### src/rtl/vga_if.sv
// vga_if: raster position, frame tick and DAC pin bundle from the timing generator
interface vga_if;
    logic [9:0] pixel_x;
    logic [9:0] pixel_y;
    logic       video_on;
    logic       o_frame_over;
    logic       VGA_HS;
    logic       VGA_VS;
    logic       VGA_BLANK_N;
    logic       VGA_SYNC_N;
    modport master (
        output pixel_x, pixel_y, video_on, o_frame_over,
        output VGA_HS, VGA_VS, VGA_BLANK_N, VGA_SYNC_N
    );
    modport slave (
        input pixel_x, pixel_y, video_on, o_frame_over,
        input VGA_HS, VGA_VS, VGA_BLANK_N, VGA_SYNC_N
    );
endinterface

### src/rtl/vga_timing_generator.sv
// vga_timing_generator: raster counters, frame tick and delay-matched DAC sync/blank pins
module vga_timing_generator #(
    parameter int   H_VIS      = 640,
    parameter int   H_FP       = 16,
    parameter int   H_SYNC     = 96,
    parameter int   H_BP       = 48,
    parameter int   V_VIS      = 480,
    parameter int   V_FP       = 10,
    parameter int   V_SYNC     = 2,
    parameter int   V_BP       = 33,
    parameter logic HS_POL     = 1'b0,
    parameter logic VS_POL     = 1'b0,
    parameter int   SYNC_DELAY = 3
) (
    input logic   pixel_clk,
    input logic   rst,
    vga_if.master vga
);
    localparam int H_TOTAL = H_VIS + H_FP + H_SYNC + H_BP;
    localparam int V_TOTAL = V_VIS + V_FP + V_SYNC + V_BP;
    localparam logic [9:0] H_LAST = 10'(H_TOTAL - 1);
    localparam logic [9:0] V_LAST = 10'(V_TOTAL - 1);
    localparam logic [9:0] V_FO = 10'(V_VIS);
    localparam logic [10:0] HV = 11'(H_VIS);
    localparam logic [10:0] HS0 = 11'(H_VIS + H_FP);
    localparam logic [10:0] HS1 = 11'(H_VIS + H_FP + H_SYNC);
    localparam logic [10:0] VV = 11'(V_VIS);
    localparam logic [10:0] VS0 = 11'(V_VIS + V_FP);
    localparam logic [10:0] VS1 = 11'(V_VIS + V_FP + V_SYNC);

    if (H_TOTAL > 1024 || V_TOTAL > 1024) begin : g_bad_total
        $error("vga_timing_generator: H_TOTAL and V_TOTAL must be <= 1024");
    end
    if (SYNC_DELAY < 0 || SYNC_DELAY > 7) begin : g_bad_delay
        $error("vga_timing_generator: SYNC_DELAY must be 0..7");
    end

    logic [9:0]  h_cnt_q, h_cnt_d, v_cnt_q, v_cnt_d;
    logic        frame_over_q, frame_over_d;
    logic        h_wrap, video_on, hs_raw, vs_raw;
    logic [10:0] hx, vy;
    logic [2:0]  raw, pins;

    always_comb begin
        h_wrap = h_cnt_q == H_LAST;
        h_cnt_d = h_wrap ? '0 : h_cnt_q + 10'd1;
        v_cnt_d = !h_wrap ? v_cnt_q : (v_cnt_q == V_LAST ? '0 : v_cnt_q + 10'd1);
        frame_over_d = h_cnt_d == '0 && v_cnt_d == V_FO;
        hx = {1'b0, h_cnt_q};
        vy = {1'b0, v_cnt_q};
        video_on = hx < HV && vy < VV;
        hs_raw = hx >= HS0 && hx < HS1;
        vs_raw = vy >= VS0 && vy < VS1;
        raw = {hs_raw, vs_raw, video_on};
    end

    always_ff @(posedge pixel_clk) begin
        if (rst) begin
            h_cnt_q <= '0;
            v_cnt_q <= '0;
            frame_over_q <= 1'b0;
        end else begin
            h_cnt_q <= h_cnt_d;
            v_cnt_q <= v_cnt_d;
            frame_over_q <= frame_over_d;
        end
    end

    // All-zero stages mean sync deasserted and blanked, so reset flushes the line inactive
    if (SYNC_DELAY == 0) begin : g_no_delay
        assign pins = raw;
    end else begin : g_delay
        logic [SYNC_DELAY-1:0][2:0] dly_q, dly_d;
        always_comb begin
            dly_d[0] = raw;
            for (int i = 1; i < SYNC_DELAY; i++) dly_d[i] = dly_q[i-1];
        end
        always_ff @(posedge pixel_clk) begin
            if (rst) dly_q <= '0;
            else dly_q <= dly_d;
        end
        assign pins = dly_q[SYNC_DELAY-1];
    end

    assign vga.pixel_x = h_cnt_q;
    assign vga.pixel_y = v_cnt_q;
    assign vga.video_on = video_on;
    assign vga.o_frame_over = frame_over_q;
    assign vga.VGA_HS = pins[2] ? HS_POL : !HS_POL;
    assign vga.VGA_VS = pins[1] ? VS_POL : !VS_POL;
    assign vga.VGA_BLANK_N = pins[0];
    assign vga.VGA_SYNC_N = 1'b0;
endmodule
### src/flat_wrapper.sv
// flat-port wrapper written by rule: the top's interface ports become plain ports
module vga_timing_generator_flat 
#(
    parameter int   H_VIS      = 640,
    parameter int   H_FP       = 16,
    parameter int   H_SYNC     = 96,
    parameter int   H_BP       = 48,
    parameter int   V_VIS      = 480,
    parameter int   V_FP       = 10,
    parameter int   V_SYNC     = 2,
    parameter int   V_BP       = 33,
    parameter logic HS_POL     = 1'b0,
    parameter logic VS_POL     = 1'b0,
    parameter int   SYNC_DELAY = 3
)
  (pixel_clk, rst, vga_pixel_x, vga_pixel_y, vga_video_on, vga_o_frame_over, vga_VGA_HS, vga_VGA_VS, vga_VGA_BLANK_N, vga_VGA_SYNC_N);
  vga_if vga_i ();
  input logic pixel_clk;
  input logic rst;
  output wire logic [$bits(vga_i.pixel_x)-1:0] vga_pixel_x;
  output wire logic [$bits(vga_i.pixel_y)-1:0] vga_pixel_y;
  output wire logic [$bits(vga_i.video_on)-1:0] vga_video_on;
  output wire logic [$bits(vga_i.o_frame_over)-1:0] vga_o_frame_over;
  output wire logic [$bits(vga_i.VGA_HS)-1:0] vga_VGA_HS;
  output wire logic [$bits(vga_i.VGA_VS)-1:0] vga_VGA_VS;
  output wire logic [$bits(vga_i.VGA_BLANK_N)-1:0] vga_VGA_BLANK_N;
  output wire logic [$bits(vga_i.VGA_SYNC_N)-1:0] vga_VGA_SYNC_N;
  assign vga_pixel_x = vga_i.pixel_x;
  assign vga_pixel_y = vga_i.pixel_y;
  assign vga_video_on = vga_i.video_on;
  assign vga_o_frame_over = vga_i.o_frame_over;
  assign vga_VGA_HS = vga_i.VGA_HS;
  assign vga_VGA_VS = vga_i.VGA_VS;
  assign vga_VGA_BLANK_N = vga_i.VGA_BLANK_N;
  assign vga_VGA_SYNC_N = vga_i.VGA_SYNC_N;
  vga_timing_generator #(.H_VIS(H_VIS), .H_FP(H_FP), .H_SYNC(H_SYNC), .H_BP(H_BP), .V_VIS(V_VIS), .V_FP(V_FP), .V_SYNC(V_SYNC), .V_BP(V_BP), .HS_POL(HS_POL), .VS_POL(VS_POL), .SYNC_DELAY(SYNC_DELAY)) u_core (.pixel_clk(pixel_clk), .rst(rst), .vga(vga_i));
endmodule
### config.mk
export PLATFORM = ihp-sg13g2
export DESIGN_NAME = vga_timing_generator_flat
export DESIGN_NICKNAME = d
export VERILOG_FILES = /design/src/rtl/vga_if.sv /design/src/rtl/vga_timing_generator.sv /design/src/flat_wrapper.sv
export SDC_FILE = /design/constraint.sdc
export NUM_CORES = 1
export LEC_CHECK = 0
export BUFFER_PORTS_ARGS = -buffer_cell sg13g2_buf_1
export CORE_ASPECT_RATIO = 0.7
export CORE_MARGIN = 17
export CORE_UTILIZATION = 40
export DETAILED_ROUTE_END_ITERATION = 10
export PLACE_DENSITY = 0.67
export REMOVE_ABC_BUFFERS = 1
export SYNTH_ARGS = -nofsm -noshare
export SYNTH_HDL_FRONTEND = slang
export SYNTH_SLANG_ARGS = --single-unit
### constraint.sdc
create_clock -name pixel_clk -period 1.5 [get_ports pixel_clk]
set_input_delay 0.225 -clock pixel_clk [delete_from_list [all_inputs] [get_ports pixel_clk]]
set_output_delay 0.225 -clock pixel_clk [all_outputs]
set_load 0.05 [all_outputs]
==> run_results.csv, run 1 <==
group,metric,value,unit
floorplan,die_area,0.01388,mm2
finish,fillers,390,
synth,yosysSeqAreaShare,0.5280,
place,io_buffers,26,
detailed_routing,drtPass1Iterations,4,
power,intPower,1.323,mW
place,place_inst,231,
detailed_routing,route.antenna.remaining_nets,0,
power,swShare,0.1503,
detailed_routing,metal4WireLength,117,um
synth,synth_top_area_share,0.5280,
finish,multiInputGateArea,0.001228,mm2
global_route,grt_pass1_wl,8712,um
global_route,antenna_found_initial,0,
critical_path,cp.required,1.59,ns
critical_path,path_cells,"nand4_1 > buf_1 > nor4_2 > nand4_1 > mux2_1 > nand3b_1 > nor4_2",
place,hpwl,4196,um
detailed_routing,dr_wl_metal3,2511,um
sta,tightestPinTransition,0.2277,ns
finish,instances_no_fill,244,
finish,regArea,0.001470,mm2
floorplan,initial_core_util,0.4359,
power,power_leakage,190.4,nW
floorplan,die_h,103.8,um
finish,layout-drive-gt1-share,0.07377,
power,p_sw,234.1,uW
cts,clock_latency,0.22,ns
detailed_routing,remaining_drc_errors,0,
floorplan,fp-row-count,17,
detailed_routing,vias_per_cell,5.336,
synth,synthXorXnorAreaFrac,0.07301,
global_route,grt_pass1_vias,1440,
power,power.share.clock,0.267,
cts,cts_tree,"built",
critical_path,crit_slowest_cell,"dfrbpq_1",
sta,hold_viol_final,0,
sta,fin_ws,0.07599,ns
detailed_routing,top_layer_used,"Metal4",
detailed_routing,dr_total_vias,1302,
synth,syn_area,0.002783,mm2
synth,synth_mux_area_frac,0.01369,
power,p_seq_frac,0.705,
cts,path_clk_slew,0.04,ns
power,combPwrFrac,0.029,
global_route,gr-total-overflow,0,
critical_path,path_buf_inv,1,
finish,final_nets,246,
floorplan,coreArea,0.006385,mm2
floorplan,die_w,133.7,um
cts,cts_buffers,9,
finish,mostFrequentLayoutCells,"buf_1 (46), dfrbpq_1 (30), tiehi (30)",
synth,synth.ff_latch_count,30,
synth,synthCells,165,
flow_run,maxCapViolCount,0,
cts,cts-hold-fix-buffers,0,
detailed_routing,first_iter_violations,81,
sta,rsz0062_at_grt,"true",
synth,synth_top_cell_by_area,"dfrbpq_1",
synth,synth_area_leaders,"dfrbpq_1 (53%), nor2_1 (7.0%), xnor2_1 (3.7%), xor2_1 (3.7%), nand2_1 (3.1%)",
detailed_routing,wirelength,5233,um
critical_path,cp_max_fo,6,
detailed_routing,wire_per_inst,21.45,um
sta,slew-limit-headroom,0.9092,
synth,ys_warn_count,1,
sta,drv_slew,0,
floorplan,ios,28,
detailed_routing,wl_metal2,2604,um
synth,synth-compound-area-share,0.05864,
global_route,track_usage,0.05833,
synth,synth_comb_area_leader,"simple AND/OR/NAND/NOR gates",
status,status,"completed",
cts,h-tree-depth,3,
critical_path,arrival,1.51,ns
place,dp_slack,0.03883,ns
sta,finalCriticalPeriod,1.424,ns
synth,yosysUniqueCellTypes,28,
min_path,min-delay-path-class,"in -> reg",
finish,final_common_cell,"buf_1",
place,place.gp.congestion,0.4752,
finish,n_antenna_cell,0,
sta,setup_viol,0,
sta,skew,0.004267,ns
global_route,grt_max_degree,9,
sta,timing.setup.tns,0,ns
power,ir_worst_vdd,3.268,mV
critical_path,endpoint_kind,"register",
cts,clock_sinks,30,
critical_path,critical-path-top-delay-family,"simple AND/OR/NAND/NOR gates",
critical_path,crit_type,"reg -> reg",
critical_path,start_kind,"register",
sta,timing.hold.ws,0.2478,ns
cts,clockRootBuffer,"buf_4",
power,power_density,453.2,mW/mm2
floorplan,tapCellCount,0,
finish,syn_to_final_growth,23.47,%
cts,clock_path_buffers,2,
sta,drv_fanout,0,
synth,syn_area_per_cell,16.87,um2
critical_path,max_stage_delay,0.25,ns
synth,yosys.area_share.simple,0.2894,
sta,fmax,0.7022,GHz
sta,period_share,0.9493,
-- synth_stat cells --
cell type,n
buf_1,7
tiehi,1
or3_1,1
tielo,1
nor4_2,3
nor2_1,27
nand3b_1,3
nor4_1,6
o21ai_1,6
mux2_2,1
nand4_1,8
nor2b_1,8
nand2_1,12
a221oi_1,2
xnor2_1,7
a21o_1,1
mux2_1,1
or4_2,1
a22oi_1,2
nand2b_1,1
inv_1,7
a21oi_1,5
nand3_1,6
nor3_1,7
xor2_1,7
dfrbpq_1,30
or2_2,1
or2_1,3
-- worst reg2reg max path, delay by kind of cell, from the launching register on --
family	cells	stage delay [ns]
flip-flops	1	0.25
multiplexers	1	0.18
buffers and inverters	1	0.16
AND/OR/NAND/NOR	5	0.70
-- layer usage --
layer | vias to the layer above | GRT usage
Metal5 | - | 0
Metal4 | 0 | 0.001013
Metal3 | 27 | 0.1002
Metal2 | 558 | 0.1361
Metal1 | 717 | -
-- power by group through the flow --
stage | clock [mW] | combinational, mW | sequential, mW
2_1_floorplan | 0 | 0.0165 | 1.12
3_3_place_gp | 0 | 0.0443 | 1.11
3_5_place_dp | 0 | 0.0440 | 1.11
4_1_cts | 0.429 | 0.0441 | 1.10
5_1_grt | 0.463 | 0.0498 | 1.10
6_report | 0.415 | 0.0446 | 1.10
-- flip-flops by register name, indices dropped and copies added, names as in the netlist --
signal and flops:
u_core.vga.pixel_x 10, u_core.g_delay.dly_d 6, u_core.vga.pixel_y 10, u_core.vga.o_frame_over 1, u_core.pins 3
-- worst paths after layout --
path,startpoint,to,slack [ns],cells after the start
hold reg to reg,u_core.g_delay.dly_d[3],u_core.g_delay.dly_d[6],0.26,1
hold / removal,rst,u_core.vga.pixel_x[5],0.25,2
setup / recovery,u_core.vga.pixel_x[0],u_core.vga.o_frame_over,0.08,7
setup reg to reg,u_core.vga.pixel_x[0],u_core.vga.o_frame_over,0.08,7
-- timing repair --
action | in CTS | in global routing
setup buffers | 0 | 2
resized for setup | 0 | 3
endpoints found under the setup margin | 0 | 5
-- kinds of logic after synthesis --
kind of cell	Yosys count
buffers and inverters	14
XOR/XNOR	14
AO/OA/AOI/OAI	16
AND/OR/NAND/NOR	87
flip-flops	30
multiplexers	2
other	2
-- area by class of cell --
type                            instances  area share
Clock buffer                            9     0.03801
Clock inverter                          2    0.003168
Inverter                                7     0.01109
Multi-Input combinational cell        119      0.3574
Sequential cell                        30      0.4277
Tie cell                               31     0.06547
Timing Repair Buffer                   46     0.09715
-- through the flow --
step	utilization	total power [mW]	cell area, um2
3_5_place_dp	0.5109	1.153	3262
3_3_place_gp	0.5109	1.152	3262
4_1_cts	0.5331	1.570	3404
5_1_grt	0.5382	1.610	3436
2_1_floorplan	-	1.137	2943
6_report	0.5382	1.557	3436
Note: power is estimated with default switching activity, not from simulation.
==> run 2: changes to the inputs <==
ABC_AREA = 1   (was not set)
GPL_TIMING_DRIVEN = 0   (was not set)
==> run_results.csv, run 2 <==
group,metric,value,unit
status,status,"completed",
synth,yosys_most_used_dff,"dfrbpq_1",
place,io_buffers,26,
global_route,antenna_found_initial,0,
power,p_sw,229.1,uW
finish,final_nets,268,
cts,clock_latency,0.22,ns
critical_path,start_kind,"register",
power,combPwrFrac,0.028,
detailed_routing,wire_per_inst,17.91,um
finish,final_common_cell,"buf_1",
power,intPower,1.322,mW
floorplan,coreArea,0.006354,mm2
global_route,grt_pass1_vias,1373,
floorplan,die_w,133.4,um
cts,clock_path_buffers,2,
synth,ys_warn_count,1,
place,hpwl,3660,um
critical_path,endpoint_kind,"register",
detailed_routing,first_iter_violations,74,
global_route,gr-total-overflow,0,
critical_path,cp.required,1.60,ns
power,power_density,455.5,mW/mm2
cts,clockRootBuffer,"buf_4",
critical_path,max_stage_delay,0.22,ns
finish,syn_to_final_growth,23.16,%
critical_path,arrival,1.46,ns
sta,setup_viol,0,
sta,rsz0062_at_grt,"true",
power,power.total,1.551,mW
sta,hold_viol_final,0,
sta,drv_fanout,0,
cts,path_clk_slew,0.04,ns
sta,slew-limit-headroom,0.9091,
global_route,grt_pass1_wl,7891,um
sta,finalCriticalPeriod,1.364,ns
synth,synth_area_leaders,"dfrbpq_1 (53%), nor2_1 (8.9%), nand2_1 (8.4%), nand3_1 (6.6%), inv_1 (4.5%)",
finish,mostFrequentLayoutCells,"buf_1 (35), nor2_1 (34), nand2_1 (31)",
finish,post-route-util,0.5360,
synth,synth_top_cell_by_area,"dfrbpq_1",
critical_path,crit_type,"reg -> reg",
floorplan,tapCellCount,0,
global_route,track_usage,0.05298,
detailed_routing,route.antenna.remaining_nets,0,
power,ir_worst_vdd,3.664,mV
floorplan,die_h,103.6,um
floorplan,initial_core_util,0.4352,
detailed_routing,wirelength,4765,um
sta,fmax,0.7330,GHz
detailed_routing,drtPass1Iterations,4,
floorplan,fp-row-count,17,
sta,period_share,0.9095,
synth,synth.most_common_cell,"nor2_1",
finish,layout-drive-gt1-share,0.1165,
sta,skew,0.003940,ns
global_route,grt_max_degree,9,
synth,synth.ff_latch_count,30,
cts,cts_tree,"built",
cts,h-tree-depth,3,
place,dpl_cell_area,0.003172,mm2
detailed_routing,remaining_drc_errors,0,
synth,syn_area_per_cell,14.40,um2
power,power.share.clock,0.267,
flow_run,maxCapViolCount,0,
power,swShare,0.1477,
detailed_routing,vias_per_cell,4.898,
critical_path,path_cells,"nand2_2 > nor2_2 > nand2_2 > nor3_2 > nand4_1 > nor2_2 > nand2_1 > nand2_1 > nand3_1 > nor2_1",
place,place.gp.congestion,0.4715,
floorplan,die_area,0.01381,mm2
synth,yosysSeqAreaShare,0.5315,
power,p_seq_frac,0.706,
synth,synthCells,192,
synth,yosys-top-cells-count,"nor2_1 (34), nand2_1 (32), dfrbpq_1 (30), inv_1 (23), nand3_1 (20)",
finish,n_antenna_cell,0,
sta,timing.hold.ws,0.2593,ns
finish,postLayoutCellArea,0.003406,mm2
cts,cts_buffers,9,
synth,synth_top_area_share,0.5315,
cts,clock_sinks,30,
critical_path,crit_slowest_cell,"nand4_1",
sta,drv_slew,0,
sta,tightestPinTransition,0.2280,ns
synth,yosysUniqueCellTypes,19,
floorplan,ios,28,
power,power_leakage,191.1,nW
synth,syn_area,0.002765,mm2
detailed_routing,dr_total_vias,1303,
cts,cts-hold-fix-buffers,0,
critical_path,cp_max_fo,4,
min_path,min-delay-path-class,"reg -> reg",
==> run 2: final cells by class <==
cell class | instances | area [um2]
sequential | 30 | 1479
multi-input combinational | 132 | 1141
tie | 31 | 225.0
timing repair buffer | 38 | 286.7
clock buffer | 9 | 130.6
fill | 388 | 2948
clock inverter | 2 | 10.89
inverter | 24 | 132.5
==> run 2: power groups by stage <==
stage | Sequential, mW | Combinational, mW | Clock (mW)
after floorplan | 1.12 | 0.0168 | 0
after global placement | 1.11 | 0.0389 | 0
after detailed placement | 1.11 | 0.0417 | 0
after CTS | 1.09 | 0.0418 | 0.429
after global routing | 1.09 | 0.0486 | 0.467
final | 1.09 | 0.0431 | 0.414
==> run 2: cells by family (layout without fill, tap and decap cells) <==
group | count (synthesis) | count (layout) | share of synthesized area
compound gates | 5 | 5 | 0.01640
buf+inv | 28 | 73 | 0.05840
flops | 30 | 30 | 0.5315
other cells | 2 | 31 | 0.005249
simple gates | 127 | 127 | 0.3885
==> run 2: metal layers <==
layer   global-route usage  up-vias  wire length (um)
Metal3             0.09347        6              2334
Metal2              0.1207      548              2404
Metal4           0.0006800        0                26
Metal5                   0        -                 0
Metal1                   -      749                 -
==> run 2: final timing paths <==
kind,start,end,slack [ns],cells past startpoint
worst max-delay path,u_core.vga.pixel_x[1],u_core.vga.o_frame_over,0.14,10
worst min-delay path,u_core.g_delay.dly_d[4],u_core.g_delay.dly_d[7],0.26,1
worst max register to register,u_core.vga.pixel_x[1],u_core.vga.o_frame_over,0.14,10
worst min register to register,u_core.g_delay.dly_d[4],u_core.g_delay.dly_d[7],0.26,1
==> run 2: what timing repair did <==
action                     4_1_cts  5_1_grt
resized for setup                0       13
setup buffers                    0        7
setup endpoints to repair        0        6
==> run 2: worst max-delay path, delay by kind of cell (launching register included) <==
family	cells	cell delay, ns
AND/OR/NAND/NOR	10	1.05
flip-flops	1	0.20
==> run 2: through the flow <==
stage               cells  TNS (ns)  worst slack, ns
floorplan             217         0           0.1113
global placement      243  -0.03349         -0.03349
detailed placement    248   -0.1374          -0.1374
CTS                   259         0          0.04425
global route          266  -0.01403         -0.01403
finish                266         0           0.1357
==> run 3: changes to the inputs <==
--- a/config.mk
+++ b/config.mk
@@ -8,3 +8,2 @@
 export ABC_AREA = 1
-export BUFFER_PORTS_ARGS = -buffer_cell sg13g2_buf_1
 export CORE_ASPECT_RATIO = 0.7
@@ -13,5 +12,7 @@
 export DETAILED_ROUTE_END_ITERATION = 10
+export DONT_BUFFER_PORTS = 1
 export GPL_TIMING_DRIVEN = 0
-export PLACE_DENSITY = 0.67
+export PLACE_DENSITY = 0.62
 export REMOVE_ABC_BUFFERS = 1
+export SKIP_LAST_GASP = 1
 export SYNTH_ARGS = -nofsm -noshare
==> constraint.sdc (replaced) <==
create_clock -name pixel_clk -period 1.5 [get_ports pixel_clk]
set_input_delay 0.15 -clock pixel_clk [delete_from_list [all_inputs] [get_ports pixel_clk]]
set_output_delay 0.15 -clock pixel_clk [all_outputs]
set_load 0.05 [all_outputs]
==> run_results.csv, run 3 (synthesis gave the netlist of run 2 again) <==
group,metric,value,unit
sta,rsz0062_at_grt,"true",
finish,syn_to_final_growth,23.62,%
finish,final_nets,255,
sta,drv_slew,0,
place,io_buffers,0,
cts,clock_sinks,30,
critical_path,rrSetupSlack,0.08,ns
floorplan,die_w,133.4,um
sta,hold_viol_final,0,
floorplan,tapCellCount,0,
finish,n_antenna_cell,0,
detailed_routing,metal4WireLength,138,um
floorplan,fp-row-count,17,
global_route,gr-total-overflow,0,
place,place_inst,218,
power,power.total,1.554,mW
critical_path,cp_max_fo,4,
cts,cts_buffers,9,
floorplan,coreArea,0.006354,mm2
finish,post-route-util,0.5380,
floorplan,die_h,103.6,um
sta,fmax,0.7059,GHz
critical_path,r2r_cells,13,
min_path,whs_path_depth,3,
min_path,holdPathEnd,"u_core.vga.pixel_x[4]",
global_route,antenna_found_initial,0,
critical_path,cp.required,1.61,ns
power,power_density,454.5,mW/mm2
place,place.gp.congestion,0.4610,
sta,tightestPinTransition,0.3338,ns
min_path,hold_start,"rst",
floorplan,ios,28,
detailed_routing,dr_total_vias,1333,
sta,period_share,0.9444,
global_route,grt_pass1_wl,7704,um
finish,instances_no_fill,253,
sta,finalCriticalPeriod,1.417,ns
detailed_routing,first_iter_violations,56,
cts,clock_path_buffers,2,
flow_run,maxCapViolCount,0,
power,power_leakage,188.3,nW
detailed_routing,vias_per_cell,5.269,
detailed_routing,wl_metal2,2556,um
sta,setup_viol,0,
floorplan,initial_core_util,0.4352,
detailed_routing,wire_per_inst,20.49,um
cts,clockRootBuffer,"buf_4",
sta,drv_fanout,0,
sta,timing.setup.tns,0,ns
cts,path_clk_slew,0.04,ns
critical_path,endpoint_kind,"register",
sta,skew,0.005794,ns
detailed_routing,route.antenna.remaining_nets,0,
status,status,"completed",
critical_path,crit_type,"reg -> reg",
critical_path,r2r_end,"u_core.vga.o_frame_over",
cts,cts_tree,"built",
critical_path,start_kind,"register",
global_route,grt_pass1_vias,1270,
detailed_routing,drtPass1Iterations,4,
finish,mostFrequentLayoutCells,"nor2_1 (30), tiehi (30), nand2_1 (25)",
detailed_routing,remaining_drc_errors,0,
global_route,grt_max_degree,22,
cts,clock_latency,0.22,ns
finish,layout-drive-gt1-share,0.2292,
place,hpwl,3482,um
sta,slew-limit-headroom,0.8669,
detailed_routing,dr_wl_metal3,2488,um
critical_path,rr_startpoint,"u_core.vga.pixel_x[9]",
global_route,track_usage,0.05313,
critical_path,arrival,1.52,ns
power,ir_worst_vdd,3.759,mV
detailed_routing,wirelength,5183,um
min_path,min-delay-path-class,"in -> reg",
floorplan,die_area,0.01381,mm2
cts,h-tree-depth,3,
run 3: changes by cell type in the layout (fill, tap and decap cells not counted), sizes merged:
cell	change
buf	-15
dlygate4sd3	+2
run 3: metrics by stage:
stage                     hold WS, ns  setup WS [ns]  cell area (um2)
after floorplan                0.2027         0.1113             2947
after global placement         0.2168        -0.1464             2947
after detailed placement       0.2167        -0.1504             2954
after CTS                     0.07492        0.02937             3172
after global routing          0.06870       -0.03081             3418
final                         0.09343        0.08333             3418
run 3: worst max-delay path: stages, from the launching register on:
cell and delay, ns:
dfrbpq_2 0.28, nand2_2 0.08, inv_1 0.07, nor2b_2 0.13
buf_2 0.10, nand2_2 0.07, buf_2 0.10, nand2_1 0.04
nand2_1 0.06, nor2_1 0.07, nand2_1 0.06, nor2b_1 0.08
nand3_1 0.09, nor2_1 0.06
run 3: worst max-delay path by stage:
stage,from,to,slack [ns],depth (start not counted)
floorplan,u_core.vga.pixel_x[0],u_core.vga.pixel_y[8],0.11,8
global placement,u_core.vga.pixel_x[0],u_core.vga.pixel_y[8],-0.15,8
detailed placement,u_core.vga.pixel_x[0],u_core.vga.pixel_y[8],-0.15,9
CTS,u_core.vga.pixel_y[8],vga_video_on,0.03,5
global route,u_core.vga.pixel_x[0],u_core.vga.pixel_y[8],-0.03,10
finish,u_core.vga.pixel_x[9],u_core.vga.o_frame_over,0.08,13
run 3: layout make-up:
class	instances	area (um2)
Inverter	24	134.3
Timing Repair Buffer	25	230.4
Clock buffer	9	130.6
Sequential cell	30	1499
Tie cell	31	225.0
Multi-Input combinational cell	132	1188
Clock inverter	2	10.89
Fill cell	402	2936
run 3: per-layer routing:
metal / track usage / up-vias / part of all wire
Metal1: - / 723 / -
Metal2: 0.1180 / 592 / 0.49
Metal3: 0.09527 / 18 / 0.48
Metal4: 0.001700 / 0 / 0.027
Metal5: 0 / - / 0
run 3: what timing repair did:
action,in CTS,in global routing
setup endpoints to repair,7,6
pin swaps,1,14
hold buffers,2,0
resized for setup,14,23
setup buffers,2,17
hold endpoints to repair,21,0
run 3: where the power goes:
group | switching (mW) | internal [mW]
registers | 0.0147 | 1.09
clock network | 0.191 | 0.223
logic | 0.0236 | 0.00784
total | 0.229 | 1.32
